This run uses the IHP SG13G2 PDK with a modified .lib file. The gates' delay, capacitance and power values were changed, so the results differ from those of the original IHP SG13G2. The other PDK files (.lef, .gds, wire RC) are unchanged.

<file path="src/rtl/bank_load_sequencer_pkg.sv">
// Shared types and default parameters for the bank load sequencer.
// Imported by the interface, the button synchronizer and the sequencer top.
package bank_seq_pkg;

  typedef enum logic {
    ENTER = 1'b0,
    SHOW  = 1'b1
  } seq_state_t;

  localparam int DEF_NUM_BANKS   = 3;
  localparam int DEF_SYNC_STAGES = 2;

endpackage : bank_seq_pkg

</file>
<file path="src/rtl/bank_load_sequencer_if.sv">
// Button inputs and strobe/status outputs of the bank load sequencer.
// slave = sequencer side, master = button/board side.
interface bank_load_sequencer_if
  import bank_seq_pkg::*;
#(
  parameter int NUM_BANKS = DEF_NUM_BANKS
);

  localparam int SW = $clog2(NUM_BANKS + 1);

  logic                 btn_next;
  logic                 btn_back;
  logic                 btn_clr;
  logic [NUM_BANKS-1:0] load_en;
  logic                 bank_clr;
  logic [SW-1:0]        stage;
  logic                 done;
  logic                 showing;

  modport slave (
    input  btn_next, btn_back, btn_clr,
    output load_en, bank_clr, stage, done, showing
  );

  modport master (
    output btn_next, btn_back, btn_clr,
    input  load_en, bank_clr, stage, done, showing
  );

endinterface : bank_load_sequencer_if

</file>
<file path="src/rtl/bank_load_sequencer_btn_edge_sync.sv">
// Synchronizes one asynchronous button and emits a one-cycle pulse on its rising edge.
// Pulse is combinational from flops: high for the cycle after SYNC_STAGES edges sample the input high.
module btn_edge_sync
  import bank_seq_pkg::*;
#(
  parameter int SYNC_STAGES = DEF_SYNC_STAGES
) (
  input  logic clk,
  input  logic reset,
  input  logic raw,
  output logic pulse
);

  logic [SYNC_STAGES-1:0] sync_q;
  logic                   prev_q;

  always_ff @(posedge clk or negedge reset) begin
    if (!reset) begin
      sync_q <= '0;
      prev_q <= 1'b0;
    end else begin
      sync_q <= {sync_q[SYNC_STAGES-2:0], raw};
      prev_q <= sync_q[SYNC_STAGES-1];
    end
  end

  assign pulse = sync_q[SYNC_STAGES-1] & ~prev_q;

endmodule : btn_edge_sync

</file>
<file path="src/rtl/bank_load_sequencer.sv">
// Turns next/back/clear buttons into one-hot bank load strobes and a shared clear strobe.
// All outputs registered; strobe appears one cycle after the synchronized button edge.
module bank_load_sequencer
  import bank_seq_pkg::*;
#(
  parameter int NUM_BANKS   = DEF_NUM_BANKS,
  parameter int SYNC_STAGES = DEF_SYNC_STAGES
) (
  input  logic           clk,
  input  logic           reset,
  bank_load_sequencer_if.slave bus
);

  localparam int SW = $clog2(NUM_BANKS + 1);
  localparam logic [SW-1:0] LAST_STAGE = SW'(NUM_BANKS - 1);
  localparam logic [SW-1:0] SHOW_STAGE = SW'(NUM_BANKS);

  logic next_ev, back_ev, clr_ev;

  btn_edge_sync #(.SYNC_STAGES(SYNC_STAGES)) u_sync_next (
    .clk(clk), .reset(reset), .raw(bus.btn_next), .pulse(next_ev)
  );
  btn_edge_sync #(.SYNC_STAGES(SYNC_STAGES)) u_sync_back (
    .clk(clk), .reset(reset), .raw(bus.btn_back), .pulse(back_ev)
  );
  btn_edge_sync #(.SYNC_STAGES(SYNC_STAGES)) u_sync_clr (
    .clk(clk), .reset(reset), .raw(bus.btn_clr), .pulse(clr_ev)
  );

  seq_state_t           state_q, state_d;
  logic [SW-1:0]        stage_q, stage_d;
  logic [NUM_BANKS-1:0] load_en_q, load_en_d;
  logic                 bank_clr_q, bank_clr_d;
  logic                 done_q, done_d;
  logic                 showing_q, showing_d;

  always_ff @(posedge clk or negedge reset) begin
    if (!reset) begin
      state_q    <= ENTER;
      stage_q    <= '0;
      load_en_q  <= '0;
      bank_clr_q <= 1'b0;
      done_q     <= 1'b0;
      showing_q  <= 1'b0;
    end else begin
      state_q    <= state_d;
      stage_q    <= stage_d;
      load_en_q  <= load_en_d;
      bank_clr_q <= bank_clr_d;
      done_q     <= done_d;
      showing_q  <= showing_d;
    end
  end

  // Clear overrides everything; next beats back when both fire in one cycle.
  always_comb begin
    state_d    = state_q;
    stage_d    = stage_q;
    load_en_d  = '0;
    bank_clr_d = 1'b0;
    done_d     = 1'b0;

    if (clr_ev) begin
      state_d    = ENTER;
      stage_d    = '0;
      bank_clr_d = 1'b1;
    end else begin
      case (state_q)
        ENTER: begin
          if (next_ev) begin
            load_en_d = NUM_BANKS'(1) << stage_q;
            if (stage_q == LAST_STAGE) begin
              state_d = SHOW;
              stage_d = SHOW_STAGE;
              done_d  = 1'b1;
            end else begin
              stage_d = stage_q + SW'(1);
            end
          end else if (back_ev && (stage_q != '0)) begin
            stage_d = stage_q - SW'(1);
          end
        end
        SHOW: begin
          if (next_ev) begin
            state_d    = ENTER;
            stage_d    = '0;
            bank_clr_d = 1'b1;
          end else if (back_ev) begin
            state_d = ENTER;
            stage_d = LAST_STAGE;
          end
        end
        default: begin
          state_d = ENTER;
          stage_d = '0;
        end
      endcase
    end

    showing_d = (state_d == SHOW);
  end

  assign bus.load_en  = load_en_q;
  assign bus.bank_clr = bank_clr_q;
  assign bus.stage    = stage_q;
  assign bus.done     = done_q;
  assign bus.showing  = showing_q;

endmodule : bank_load_sequencer

</file>
<file path="src/flat_wrapper.sv">
// flat-port wrapper written by rule: the top's interface ports become plain ports
module bank_load_sequencer_flat import bank_seq_pkg::*;
#(
  parameter int NUM_BANKS   = DEF_NUM_BANKS,
  parameter int SYNC_STAGES = DEF_SYNC_STAGES
)
  (clk, reset, bus_btn_next, bus_btn_back, bus_btn_clr, bus_load_en, bus_bank_clr, bus_stage, bus_done, bus_showing);
  bank_load_sequencer_if #(.NUM_BANKS(NUM_BANKS)) bus_i ();
  input  logic clk;
  input  logic reset;
  input wire logic [$bits(bus_i.btn_next)-1:0] bus_btn_next;
  input wire logic [$bits(bus_i.btn_back)-1:0] bus_btn_back;
  input wire logic [$bits(bus_i.btn_clr)-1:0] bus_btn_clr;
  output wire logic [$bits(bus_i.load_en)-1:0] bus_load_en;
  output wire logic [$bits(bus_i.bank_clr)-1:0] bus_bank_clr;
  output wire logic [$bits(bus_i.stage)-1:0] bus_stage;
  output wire logic [$bits(bus_i.done)-1:0] bus_done;
  output wire logic [$bits(bus_i.showing)-1:0] bus_showing;
  assign bus_i.btn_next = bus_btn_next;
  assign bus_i.btn_back = bus_btn_back;
  assign bus_i.btn_clr = bus_btn_clr;
  assign bus_load_en = bus_i.load_en;
  assign bus_bank_clr = bus_i.bank_clr;
  assign bus_stage = bus_i.stage;
  assign bus_done = bus_i.done;
  assign bus_showing = bus_i.showing;
  bank_load_sequencer #(.NUM_BANKS(NUM_BANKS), .SYNC_STAGES(SYNC_STAGES)) u_core (.clk(clk), .reset(reset), .bus(bus_i));
endmodule
</file>
<file path="config.mk">
export PLATFORM = ihp-sg13g2
export DESIGN_NAME = bank_load_sequencer_flat
export DESIGN_NICKNAME = d
export VERILOG_FILES = /design/src/rtl/bank_load_sequencer_pkg.sv /design/src/rtl/bank_load_sequencer_if.sv /design/src/rtl/bank_load_sequencer_btn_edge_sync.sv /design/src/rtl/bank_load_sequencer.sv /design/src/flat_wrapper.sv
export SDC_FILE = /design/constraint.sdc
export NUM_CORES = 1
export LEC_CHECK = 0
export BUFFER_PORTS_ARGS = -buffer_cell sg13g2_buf_2
export CORE_AREA = 17 17 80 83
export CTS_CLUSTER_DIAMETER = 60
export DETAILED_ROUTE_END_ITERATION = 10
export DIE_AREA = 0 0 97 100
export LIB_FILES = /design/modified/sg13g2_stdcell_typ_1p20V_25C.lib
export PLACE_DENSITY_LB_ADDON = 0.3
export RECOVER_POWER = 100
export SYNTH_ARGS = -nofsm -noshare
export SYNTH_HDL_FRONTEND = slang
export SYNTH_SLANG_ARGS = --single-unit
</file>
<file path="constraint.sdc">
create_clock -name clk -period 0.8 [get_ports clk]
set_input_delay 0.12 -clock clk [delete_from_list [all_inputs] [get_ports clk]]
set_output_delay 0.12 -clock clk [all_outputs]
set_load 0.05 [all_outputs]
</file>
<file path="ihp-sg13g2_excerpts/config.mk">
# From ihp-sg13g2/config.mk (excerpt)
# A value set with ?= is a default, which the design's own settings replace.
export DONT_USE_CELLS += \
sg13g2_lgcp_1 \
sg13g2_sighold \
sg13g2_slgcp_1 \
sg13g2_dfrbp_2
export IO_PLACER_V ?= Metal2
export IO_PLACER_H ?= Metal3
export CORE_MARGIN ?= 17.5
export PLACE_DENSITY ?= 0.65
export MIN_ROUTING_LAYER    ?= Metal2
export MAX_ROUTING_LAYER    ?= Metal5
</file>
<file path="ihp-sg13g2_excerpts/tech.lef">
# From ihp-sg13g2/lef/sg13g2_tech.lef (excerpt)
LAYER Metal2
  TYPE ROUTING ;
  DIRECTION VERTICAL ;
  PITCH 0.48 ;
  WIDTH 0.20 ;
END Metal2
LAYER Metal3
  TYPE ROUTING ;
  DIRECTION HORIZONTAL ;
  PITCH 0.42 ;
  WIDTH 0.20 ;
END Metal3
LAYER Metal4
  TYPE ROUTING ;
  DIRECTION VERTICAL ;
  PITCH 0.48 ;
  WIDTH 0.20 ;
END Metal4
LAYER Metal5
  TYPE ROUTING ;
  DIRECTION HORIZONTAL ;
  PITCH 0.42 ;
  WIDTH 0.20 ;
END Metal5
# From ihp-sg13g2/lef/sg13g2_stdcell.lef (excerpt)
SITE CoreSite
  CLASS CORE ;
  SIZE 0.48 BY 3.78 ;
END CoreSite
</file>
<file path="ihp-sg13g2_excerpts/setRC.tcl">
# From ihp-sg13g2/setRC.tcl (excerpt)
# Resistance in kohm and capacitance in pF, per um of wire. Final timing uses extracted values instead.
set_layer_rc -layer Metal2 -resistance 2.53519E-03 -capacitance 1.69121E-04
set_layer_rc -layer Metal3 -resistance 1.54329E-03 -capacitance 1.82832E-04
set_layer_rc -layer Metal4 -resistance 6.31424E-04 -capacitance 1.66454E-04
set_layer_rc -layer Metal5 -resistance 6.84051E-04 -capacitance 8.57431E-05
set_wire_rc -signal -resistance 2.07259E-03 -capacitance 1.73072E-04
set_wire_rc -clock -resistance 2.48603E-03 -capacitance 1.44812E-04
</file>
<file path="ihp-sg13g2_excerpts/modified/cells.lib">
/* modified .lib (not the original values) */
/* Excerpt of the modified library that the flow read. Cells: for some kinds of gate, the type with
   the most total area after synthesis of the first run. It also covers part of the worst setup path
   after synthesis of the first run. Delay tables are given for some arcs of that path, cut to the
   rows and columns near its slews and loads. Further tables are examples, with their first few
   index points only. Other cells, attributes and tables are omitted. */
/* /design/modified/sg13g2_stdcell_typ_1p20V_25C.lib (modified) */
library (sg13g2_stdcell_typ_1p20V_25C) {
  delay_model : table_lookup;
  capacitive_load_unit (1,pf);
  leakage_power_unit : "1pW";
  time_unit : "1ns";
  voltage_unit : "1V";
  nom_voltage : 1.2;
  power_lut_template (POWER_7x7ds1) {
    variable_1 : input_transition_time;
    variable_2 : total_output_net_capacitance;
  }
  lu_table_template (TIMING_DELAY_7x7ds1) {
    variable_1 : input_net_transition;
    variable_2 : total_output_net_capacitance;
  }
  power_lut_template (passive_POWER_7x1ds1) {
    variable_1 : input_transition_time;
  }
  cell (sg13g2_a21oi_1) {
    area : 9.072;
    cell_leakage_power : 117.911;
    pin (Y) {
      direction : "output";
      function : "!((A1*A2)+B1)";
      timing () {
        related_pin : "A1";
        timing_sense : negative_unate;
        timing_type : combinational;
        cell_rise (TIMING_DELAY_7x7ds1) {
          index_1 ("0.0186, 0.0966");
          index_2 ("0.001, 0.0234, 0.039");
          values ( \
            "0.0300225, 0.11437, 0.171991", \
            "0.0464946, 0.135144, 0.193036" \
          );
        }
      }
    }
    pin (A1) {
      direction : "input";
      capacitance : 0.00271253;
      rise_capacitance : 0.00268733;
      fall_capacitance : 0.00273773;
    }
    pin (A2) {
      direction : "input";
      capacitance : 0.00274454;
      rise_capacitance : 0.00278624;
      fall_capacitance : 0.00270284;
    }
    pin (B1) {
      direction : "input";
      capacitance : 0.00259046;
      rise_capacitance : 0.00265392;
      fall_capacitance : 0.00252701;
    }
  }
  cell (sg13g2_and4_1) {
    area : 14.5152;
    cell_leakage_power : 148.871;
    pin (X) {
      direction : "output";
      function : "(A*B*C*D)";
      timing () {
        related_pin : "A";
        timing_sense : positive_unate;
        timing_type : combinational;
        cell_rise (TIMING_DELAY_7x7ds1) {
          index_1 ("0.0186, 0.0966, 0.174");
          index_2 ("0.001, 0.0234");
          values ( \
            "0.0785103, 0.135688", \
            "0.0992634, 0.156915", \
            "0.116213, 0.174498" \
          );
        }
      }
    }
    pin (A) {
      direction : "input";
      capacitance : 0.00303331;
      rise_capacitance : 0.00301619;
      fall_capacitance : 0.00305042;
    }
    pin (B) {
      direction : "input";
      capacitance : 0.00319461;
      rise_capacitance : 0.00323873;
      fall_capacitance : 0.00315048;
    }
    pin (C) {
      direction : "input";
      capacitance : 0.00318872;
      rise_capacitance : 0.00324476;
      fall_capacitance : 0.00313268;
    }
    pin (D) {
      direction : "input";
      capacitance : 0.00319891;
      rise_capacitance : 0.00326703;
      fall_capacitance : 0.00313078;
    }
  }
  cell (sg13g2_buf_1) {
    area : 7.2576;
    cell_leakage_power : 109.214;
    pin (X) {
      direction : "output";
      function : "A";
      timing () {
        related_pin : "A";
        timing_sense : positive_unate;
        timing_type : combinational;
        cell_rise (TIMING_DELAY_7x7ds1) {
          index_1 ("0.0186, 0.0966, 0.174");
          index_2 ("0.0234, 0.039, 0.0648");
          values ( \
            "0.129153, 0.177958, 0.258517", \
            "0.167135, 0.21602, 0.296453", \
            "0.191272, 0.240064, 0.320632" \
          );
        }
      }
    }
    pin (A) {
      direction : "input";
      capacitance : 0.0028066;
      rise_capacitance : 0.00284299;
      fall_capacitance : 0.00277022;
    }
  }
  cell (sg13g2_dfrbpq_1) {
    area : 48.9888;
    cell_leakage_power : 403.308;
    pin (Q) {
      direction : "output";
      function : "IQ";
      timing () {
        related_pin : "CLK";
        timing_sense : non_unate;
        timing_type : rising_edge;
        cell_rise (TIMING_DELAY_7x7ds1) {
          index_1 ("0.0186, 0.0966, 0.174");
          index_2 ("0.039, 0.0648");
          values ( \
            "0.153626, 0.19531", \
            "0.175818, 0.217295", \
            "0.190629, 0.2321" \
          );
        }
      }
    }
    pin (CLK) {
      direction : "input";
      capacitance : 0.00326822;
      rise_capacitance : 0.00350383;
      fall_capacitance : 0.00299334;
      internal_power () {
        rise_power (passive_POWER_7x1ds1) {
          index_1 ("0.0186, 0.0966, 0.174");
          values ( \
            "0.0190005, 0.0183361, 0.0183815" \
          );
        }
      }
    }
    pin (D) {
      direction : "input";
      capacitance : 0.00167515;
      rise_capacitance : 0.00166325;
      fall_capacitance : 0.00168707;
    }
    pin (RESET_B) {
      direction : "input";
      capacitance : 0.00600226;
      rise_capacitance : 0.00601398;
      fall_capacitance : 0.00599249;
    }
    ff (IQ,IQN) {
      clear : "RESET_B'";
      clocked_on : "CLK";
      next_state : "D";
    }
  }
  cell (sg13g2_inv_1) {
    area : 5.4432;
    cell_leakage_power : 42.2121;
    pin (Y) {
      direction : "output";
      function : "!(A)";
      timing () {
        related_pin : "A";
        timing_sense : negative_unate;
        timing_type : combinational;
        cell_rise (TIMING_DELAY_7x7ds1) {
          index_1 ("0.0186, 0.0966, 0.174");
          index_2 ("0.001, 0.0234, 0.039");
          values ( \
            "0.0148066, 0.0611258, 0.0922586", \
            "0.02868, 0.0917129, 0.124086", \
            "0.0356107, 0.115942, 0.152091" \
          );
        }
      }
    }
    pin (A) {
      direction : "input";
      capacitance : 0.00286745;
      rise_capacitance : 0.0029192;
      fall_capacitance : 0.00281571;
    }
  }
  cell (sg13g2_nand2b_1) {
    area : 9.072;
    cell_leakage_power : 91.3188;
    pin (Y) {
      direction : "output";
      function : "!(!A_N*B)";
      timing () {
        related_pin : "A_N";
        timing_sense : positive_unate;
        timing_type : combinational;
        cell_rise (TIMING_DELAY_7x7ds1) {
          index_1 ("0.0186, 0.0966");
          index_2 ("0.001, 0.0234, 0.039");
          values ( \
            "0.0432346, 0.0975773, 0.1337", \
            "0.0709161, 0.125733, 0.16201" \
          );
        }
      }
      internal_power () {
        related_pin : "B";
        rise_power (POWER_7x7ds1) {
          index_1 ("0.0186, 0.0966");
          index_2 ("0.001, 0.0234");
          values ( \
            "0.00380934, 0.00409483", \
            "0.00353959, 0.00384889" \
          );
        }
      }
    }
    pin (A_N) {
      direction : "input";
      capacitance : 0.00228702;
      rise_capacitance : 0.00231754;
      fall_capacitance : 0.00225651;
    }
    pin (B) {
      direction : "input";
      capacitance : 0.00308588;
      rise_capacitance : 0.00320658;
      fall_capacitance : 0.00296518;
    }
  }
  cell (sg13g2_nor4_2) {
    area : 21.7728;
    cell_leakage_power : 155.637;
    pin (Y) {
      direction : "output";
      function : "!(A+B+C+D)";
      timing () {
        related_pin : "A";
        timing_sense : negative_unate;
        timing_type : combinational;
        cell_rise (TIMING_DELAY_7x7ds1) {
          index_1 ("0.0186, 0.0966");
          index_2 ("0.001, 0.0468, 0.078");
          values ( \
            "0.0911873, 0.316613, 0.467805", \
            "0.112061, 0.337938, 0.489673" \
          );
        }
      }
      internal_power () {
        related_pin : "D";
        rise_power (POWER_7x7ds1) {
          index_1 ("0.0186, 0.0966");
          index_2 ("0.001, 0.0468");
          values ( \
            "0.0111129, 0.0120825", \
            "0.0106306, 0.0113594" \
          );
        }
      }
    }
    pin (A) {
      direction : "input";
      capacitance : 0.00552852;
      rise_capacitance : 0.00546466;
      fall_capacitance : 0.00559238;
    }
    pin (B) {
      direction : "input";
      capacitance : 0.00548847;
      rise_capacitance : 0.00547182;
      fall_capacitance : 0.00550512;
    }
    pin (C) {
      direction : "input";
      capacitance : 0.00544518;
      rise_capacitance : 0.00547214;
      fall_capacitance : 0.00541821;
    }
    pin (D) {
      direction : "input";
      capacitance : 0.00531261;
      rise_capacitance : 0.00548993;
      fall_capacitance : 0.00513529;
    }
  }
  cell (sg13g2_o21ai_1) {
    area : 9.072;
    cell_leakage_power : 91.1808;
    pin (Y) {
      direction : "output";
      function : "!((A1+A2)*B1)";
      timing () {
        related_pin : "A1";
        timing_sense : negative_unate;
        timing_type : combinational;
        cell_rise (TIMING_DELAY_7x7ds1) {
          index_1 ("0.0186, 0.0966");
          index_2 ("0.001, 0.0234");
          values ( \
            "0.0661731, 0.221391", \
            "0.0943948, 0.253472" \
          );
        }
      }
    }
    pin (A1) {
      direction : "input";
      capacitance : 0.00377614;
      rise_capacitance : 0.00387988;
      fall_capacitance : 0.00367239;
    }
    pin (A2) {
      direction : "input";
      capacitance : 0.00374147;
      rise_capacitance : 0.00395084;
      fall_capacitance : 0.0035321;
    }
    pin (B1) {
      direction : "input";
      capacitance : 0.00359479;
      rise_capacitance : 0.00369557;
      fall_capacitance : 0.003494;
    }
  }
  cell (sg13g2_or2_1) {
    area : 9.072;
    cell_leakage_power : 81.5754;
    pin (X) {
      direction : "output";
      function : "(A+B)";
      timing () {
        related_pin : "A";
        timing_sense : positive_unate;
        timing_type : combinational;
        cell_rise (TIMING_DELAY_7x7ds1) {
          index_1 ("0.0186, 0.0966");
          index_2 ("0.001, 0.0234");
          values ( \
            "0.0569304, 0.123564", \
            "0.0944657, 0.161628" \
          );
        }
      }
    }
    pin (A) {
      direction : "input";
      capacitance : 0.00229594;
      rise_capacitance : 0.00228715;
      fall_capacitance : 0.00230472;
    }
    pin (B) {
      direction : "input";
      capacitance : 0.00213632;
      rise_capacitance : 0.00218453;
      fall_capacitance : 0.0020881;
    }
  }
}
</file>
# results with the modified .lib
## Use of the excerpt's cells after synthesis of the first run

Cells by type:

| library cell | count | area (µm²) |
|---|---|---|
| dfrbpq_1 | 16 | 783.8 |
| nor4_2 | 3 | 65.3 |
| nand2b_1 | 4 | 36.3 |
| o21ai_1 | 3 | 27.2 |
| a21oi_1 | 2 | 18.1 |
| and4_1 | 1 | 14.5 |
| inv_1 | 2 | 10.9 |
| or2_1 | 1 | 9.1 |
| buf_1 | 1 | 7.3 |
| types not in the excerpt (10) | 13 | 125.2 |
| total | 46 | 1,097.7 |

## Worst setup path after synthesis of the first run, arc by arc

OpenSTA, ideal clock, no wires.

| start of the path | value |
|---|---|
| kind | register -> output |
| clock arrival at the launching flip-flop | 0.0000 ns |

Arcs:

| library cell | arc | transitions | slew at the input (ns) | fanout | load capacitance (pF) | cell delay (ns) |
|---|---|---|---|---|---|---|
| dfrbpq_1 | CLK->Q | rise->rise | 0.0000 | 2 | 0.0528 | 0.1707 |
| buf_1 | A->X | rise->rise | 0.1282 | 1 | 0.0500 | 0.2602 |

| end of the path | value |
|---|---|
| arrival time | 0.4309 ns |
| data required time | 0.6800 ns |
| path slack | 0.2491 ns |

# results with the modified .lib
==> results of run 1 <==
[flip-flops by register name (all words and copies together) (netlist names)]
signal / flops
u_core.bus.load_en: 2
u_core.bus.stage: 2
u_core.u_sync_back.sync_q: 2
u_core.u_sync_clr.sync_q: 2
u_core.u_sync_next.sync_q: 2
u_core.bus.bank_clr: 1
u_core.bus.done: 1
u_core.state_q: 1
u_core.u_sync_back.prev_q: 1
u_core.u_sync_clr.prev_q: 1
u_core.u_sync_next.prev_q: 1
[per-stage QoR]
stage / hold WS, ns / power [mW] / instance area, um^2 / worst slack [ns] / utilization
floorplan: 0.106 / 2.15 / 1100 / 0.249 / -
global placement: 0.107 / 2.24 / 1230 / 0.303 / 0.326
detailed placement: 0.107 / 2.25 / 1230 / 0.305 / 0.326
CTS: 0.0488 / 2.64 / 1330 / 0.0893 / 0.351
global route: 0.0735 / 2.68 / 1290 / 0.0392 / 0.343
finish: 0.0849 / 2.61 / 1290 / 0.0956 / 0.343
[cells by family after synthesis]
family	count (synthesis)	synth area share
buf+inv	3	0.0165
flops	16	0.714
simple gates	21	0.218
compound gates	6	0.0512
[placed cells by master, fill, tap and decap left out, types with 2 or more instances in the layout]
master,n
a21oi_1,2
buf_1,10
buf_2,11
dfrbpq_1,16
dlygate4sd3_1,3
inv_1,2
nand2_1,4
nand2b_1,4
nand3_1,2
nor2b_1,2
nor4_1,2
nor4_2,2
o21ai_1,3
[worst paths after layout]
check / start / to / slack (ns) / cells past startpoint
hold / removal: reset / u_core.u_sync_next.sync_q[1]$_DFF_PN0_ / 0.08 / 1
setup / recovery: u_core.bus.stage[0]$_DFFE_PN0P_ / bus_stage[0] / 0.1 / 1
hold reg to reg: u_core.u_sync_next.sync_q[0]$_DFF_PN0_ / u_core.u_sync_next.sync_q[1]$_DFF_PN0_ / 0.12 / 0
setup reg to reg: u_core.u_sync_next.sync_q[1]$_DFF_PN0_ / u_core.bus.load_en[1]$_DFF_PN0_ / 0.22 / 3
max in group asynchronous: reset / u_core.bus.done$_DFF_PN0_ / 0.40 / 2
min in group clk: u_core.u_sync_next.sync_q[0]$_DFF_PN0_ / u_core.u_sync_next.sync_q[1]$_DFF_PN0_ / 0.12 / 0
[area by class of cell]
class                   instances  share of cell area
repair buffers                 19               0.136
inverters                       2             0.00842
multi-input cells              27               0.215
clock buffers                   5              0.0351
flip-flops and latches         16               0.606
[power breakdown]
part / total [mW] / switching (mW) / internal, mW
registers: 1.98 / 0.0387 / 1.94
logic: 0.240 / 0.126 / 0.114
clock network: 0.392 / 0.186 / 0.206
total: 2.61 / 0.351 / 2.26
[routing by layer]
layer,vias to the layer above,track usage
Metal5,-,0
Metal4,2,0
Metal3,5,0.0524
Metal2,193,0.0719
Metal1,219,-
==> impl_metrics.json, run 1 <==
{
  "wl_um": 1660,
  "num_vias": 419,
  "synthCells": 46,
  "insertion_delay_ns": 0.22,
  "critPathKind": "register to output port",
  "ant_nets": 0,
  "synth_ff_type": "dfrbpq_1",
  "synth_common_cells": "dfrbpq_1, nand2b_1, nand2_1, nor4_2, o21ai_1",
  "cts_resized": 0,
  "dp.cells": 61,
  "tritoncts": "done",
  "cap_viol_max_count": 0,
  "synth_area_leaders": "dfrbpq_1, nor4_2, nand2b_1",
  "synth_nets": 51,
  "cts_setup_buffers": 0,
  "fin_worst_skew_ns": 0.00480,
  "synth_area_per_cell_um2": 23.9,
  "grt_pass1_vias": 440,
  "tightest_slew_ns": 0.269,
  "wl_per_cell_um": 24.1,
  "ys_ff_latch": 16,
  "setup_viol": 0,
  "antenna_found_initial": 0,
  "p_per_area_nw_per_um2": 2020,
  "worstPathCellList": "buf_2",
  "drive_gt1_frac": 0.188,
  "outcome": "finished clean",
  "post-route-period-util": 0.881,
  "viasPerCell": 6.07,
  "yosys.cell_types.count": 19,
  "yosysMostFrequentCell": "dfrbpq_1",
  "fmax_ghz": 1.42,
  "multi_input_area_um2": 278,
  "routed-wl-metal3_um": 842,
  "crit_family": "buffers and inverters",
  "grt_pass1_wl_um": 2890,
  "cts-root-buf": "buf_2",
  "hold_viol": 0,
  "wl_metal2_um": 798,
  "drt_pass1_iterations": 4,
  "seq_area_um2": 784,
  "fp.coreArea_um2": 3770,
  "area_delta_synth_final_pct": 17.9,
  "layout_min_cycle_time_ns": 0.704,
  "die_x_um": 97,
  "cts_sinks": 16,
  "final.setup.tns_ns": 0,
  "synth_top_area_frac": 0.714,
  "dp_hpwl_um": 1210,
  "highest_layer": "Metal5",
  "arrival_ns": 0.58,
  "cp_max_fo": 8,
  "initialDrtViolationCount": 61,
  "finalMaxSlewViolations": 0,
  "fp.dieH_um": 100,
  "postCtsHoldBufs": 3,
  "htreeDepth": 2,
  "worst_setup_path_end_kind": "output port",
  "yosysTopAreaCell": "dfrbpq_1",
  "n_tap_cell": 0,
  "metal4_length_um": 15,
  "fillers": 253,
  "setup.worst_path.start_class": "register",
  "layout.nets": 76,
  "cts.reportedPaths.clkPinSlew_ns": 0.06,
  "ir_worst_vdd_mv": 9.68,
  "netlist_area_um2": 1100,
  "grt_overflow": 0,
  "ctsLongestPathBuffers": 2,
  "slew_headroom": 0.893,
  "cp_data_required_time_ns": 0.68,
  "rsz0062_at_grt": "no",
  "crit_buf_inv": 1,
  "cts-buffers-inserted": 5,
  "antenna_cells": 0,
  "start_util": 0.291,
  "slowest_delay_ns": 0.19,
  "crit_slowest_cell": "buf_2",
  "drv_fanout": 0,
  "ys_warn_count": 1,
  "ys_seq_area_frac": 0.714,
  "grt_usage": 0.0304,
  "final_cells": 69,
  "place_congestion": 0.473,
  "dieArea_um2": 9700,
  "io_pins": 13,
  "hold_class": "primary input to asynchronous set/reset pin",
  "grt_max_degree": 9,
  "power_leakage_nw": 177,
  "std_cell_rows": 16,
  "post-route-drc-count": 0,
  "portBuffers": 12
}
Note: power is estimated with default switching activity, not from simulation.
==> inputs of run 2 (changes only) <==
==> constraint.sdc (replaced) <==
create_clock -name clk -period 0.8 [get_ports clk]
set_input_delay 0.12 -clock clk [delete_from_list [all_inputs] [get_ports clk]]
set_output_delay 0.12 -clock clk [all_outputs]
set_load 0.1 [all_outputs]
# results with the modified .lib
==> impl_metrics.json, run 2 (same netlist as run 1, synthesis figures left out) <==
{
  "viasPerCell": 5.94,
  "place_congestion": 0.464,
  "setup_slack_ns": 0.0864,
  "cp_max_fo": 8,
  "final_common_cell": "dfrbpq_1",
  "power_frac_comb": 0.122,
  "finalInstanceArea_um2": 1320,
  "slowest_delay_ns": 0.22,
  "ant_nets": 0,
  "ctsLongestPathBuffers": 2,
  "power_leakage_nw": 179,
  "setup.worst_path.start_class": "register",
  "area_delta_synth_final_pct": 20.2,
  "rsz0062_at_grt": "no",
  "tightest_slew_ns": 0.281,
  "cts-root-buf": "buf_2",
  "initialDrtViolationCount": 72,
  "swShare": 0.153,
  "setup_viol": 0,
  "layout.nets": 76,
  "finalMaxSlewViolations": 0,
  "crit_buf_inv": 1,
  "tritoncts": "done",
  "p_switching_mw": 0.412,
  "die_x_um": 97,
  "slew_headroom": 0.888,
  "dp_hpwl_um": 1150,
  "fillers": 236,
  "drive_gt1_frac": 0.261,
  "fmax_ghz": 1.40,
  "cp_data_required_time_ns": 0.68,
  "post-route-period-util": 0.892,
  "outcome": "finished clean",
  "crit_family": "buffers and inverters",
  "io_pins": 13,
  "cell_internal_pwr_mw": 2.28,
  "grt_pass1_vias": 442,
  "cts-buffers-inserted": 5,
  "fin_worst_skew_ns": 0.00199,
  "final.setup.tns_ns": 0,
  "worstPathCellList": "buf_4",
  "start_util": 0.291,
  "worst_setup_path_end_kind": "output port",
  "drv_fanout": 0,
  "insertion_delay_ns": 0.22,
  "ir_worst_vdd_mv": 8.05,
  "num_vias": 410,
  "p_per_area_nw_per_um2": 2040,
  "cts_sinks": 16,
  "n_tap_cell": 0,
  "critPathKind": "register to output port",
  "layout_min_cycle_time_ns": 0.714,
  "crit_slowest_cell": "buf_4",
  "seqPwrFrac": 0.733,
  "clkPwrFrac": 0.145,
  "wl_um": 1600,
  "grt_max_degree": 9,
  "arrival_ns": 0.59,
  "hold_class": "register to register",
  "cap_viol_max_count": 0,
  "post-route-drc-count": 0,
  "grt_overflow": 0,
  "drt_pass1_iterations": 4,
  "final_cell_mix": "dfrbpq_1, buf_2, buf_1",
  "hold_viol": 0,
  "std_cell_rows": 16,
  "fp.coreArea_um2": 3770,
  "fp.dieH_um": 100,
  "antenna_cells": 0,
  "grt_pass1_wl_um": 2710,
  "cts.reportedPaths.clkPinSlew_ns": 0.06,
  "htreeDepth": 2,
  "dieArea_um2": 9700,
  "place_area_um2": 1230,
  "seq_area_um2": 784,
  "antenna_found_initial": 0,
  "wl_per_cell_um": 23.1,
  "portBuffers": 12,
  "multi_input_area_um2": 278,
  "grt_usage": 0.0286,
  "dp_slack_ns": 0.250
}
[run 2: routing by layer]
metal | wire, um | part of all wire | track usage | up-vias
Metal2 | 754 | 0.47 | 0.0687 | 181
Metal3 | 782 | 0.49 | 0.0486 | 9
Metal1 | - | - | - | 220
Metal5 | 0 | 0 | 0 | -
Metal4 | 58 | 0.036 | 0 | 0
[run 2: through the flow]
step	util	hold WS (ns)	cells	power (mW)
after floorplan	-	0.106	46	2.22
after global placement	0.326	0.107	61	2.31
after detailed placement	0.326	0.106	61	2.31
after CTS	0.351	0.0794	69	2.70
after global routing	0.350	0.120	69	2.77
final	0.350	0.115	69	2.70
[run 2: worst paths after layout]
kind | startpoint | end | slack (ns) | cells after the start
worst max-delay path | u_core.bus.stage[0]$_DFFE_PN0P_ | bus_stage[0] | 0.09 | 1
worst min-delay path | u_core.u_sync_next.sync_q[0]$_DFF_PN0_ | u_core.u_sync_next.sync_q[1]$_DFF_PN0_ | 0.12 | 0
worst max register to register | u_core.u_sync_next.sync_q[1]$_DFF_PN0_ | u_core.bus.load_en[1]$_DFF_PN0_ | 0.19 | 3
worst min register to register | u_core.u_sync_next.sync_q[0]$_DFF_PN0_ | u_core.u_sync_next.sync_q[1]$_DFF_PN0_ | 0.12 | 0
max in group asynchronous | reset | u_core.bus.stage[0]$_DFFE_PN0P_ | 0.32 | 2
min in group asynchronous | reset | u_core.u_sync_next.sync_q[0]$_DFF_PN0_ | 0.15 | 1
[run 2: power groups by stage]
stage	sequential, mW	combinational [mW]	clock, mW
5_1_grt	1.98	0.346	0.442
3_3_place_gp	2.01	0.304	0
6_report	1.98	0.330	0.390
2_1_floorplan	2.12	0.0952	0
4_1_cts	1.98	0.318	0.407
3_5_place_dp	2.01	0.304	0
[run 2: area by class of cell]
type / instances / area share
flip-flops and latches: 16 / 0.594
inverters: 2 / 0.00825
repair buffers: 19 / 0.153
clock buffers: 5 / 0.0344
multi-input cells: 27 / 0.210
[run 2: timing repair]
action | in CTS | in global routing
setup buffers | 0 | 0
endpoints found under the setup margin | 0 | 3
hold buffers | 3 | 0
endpoints found under the hold margin | 3 | 0
gates resized for setup | 0 | 3
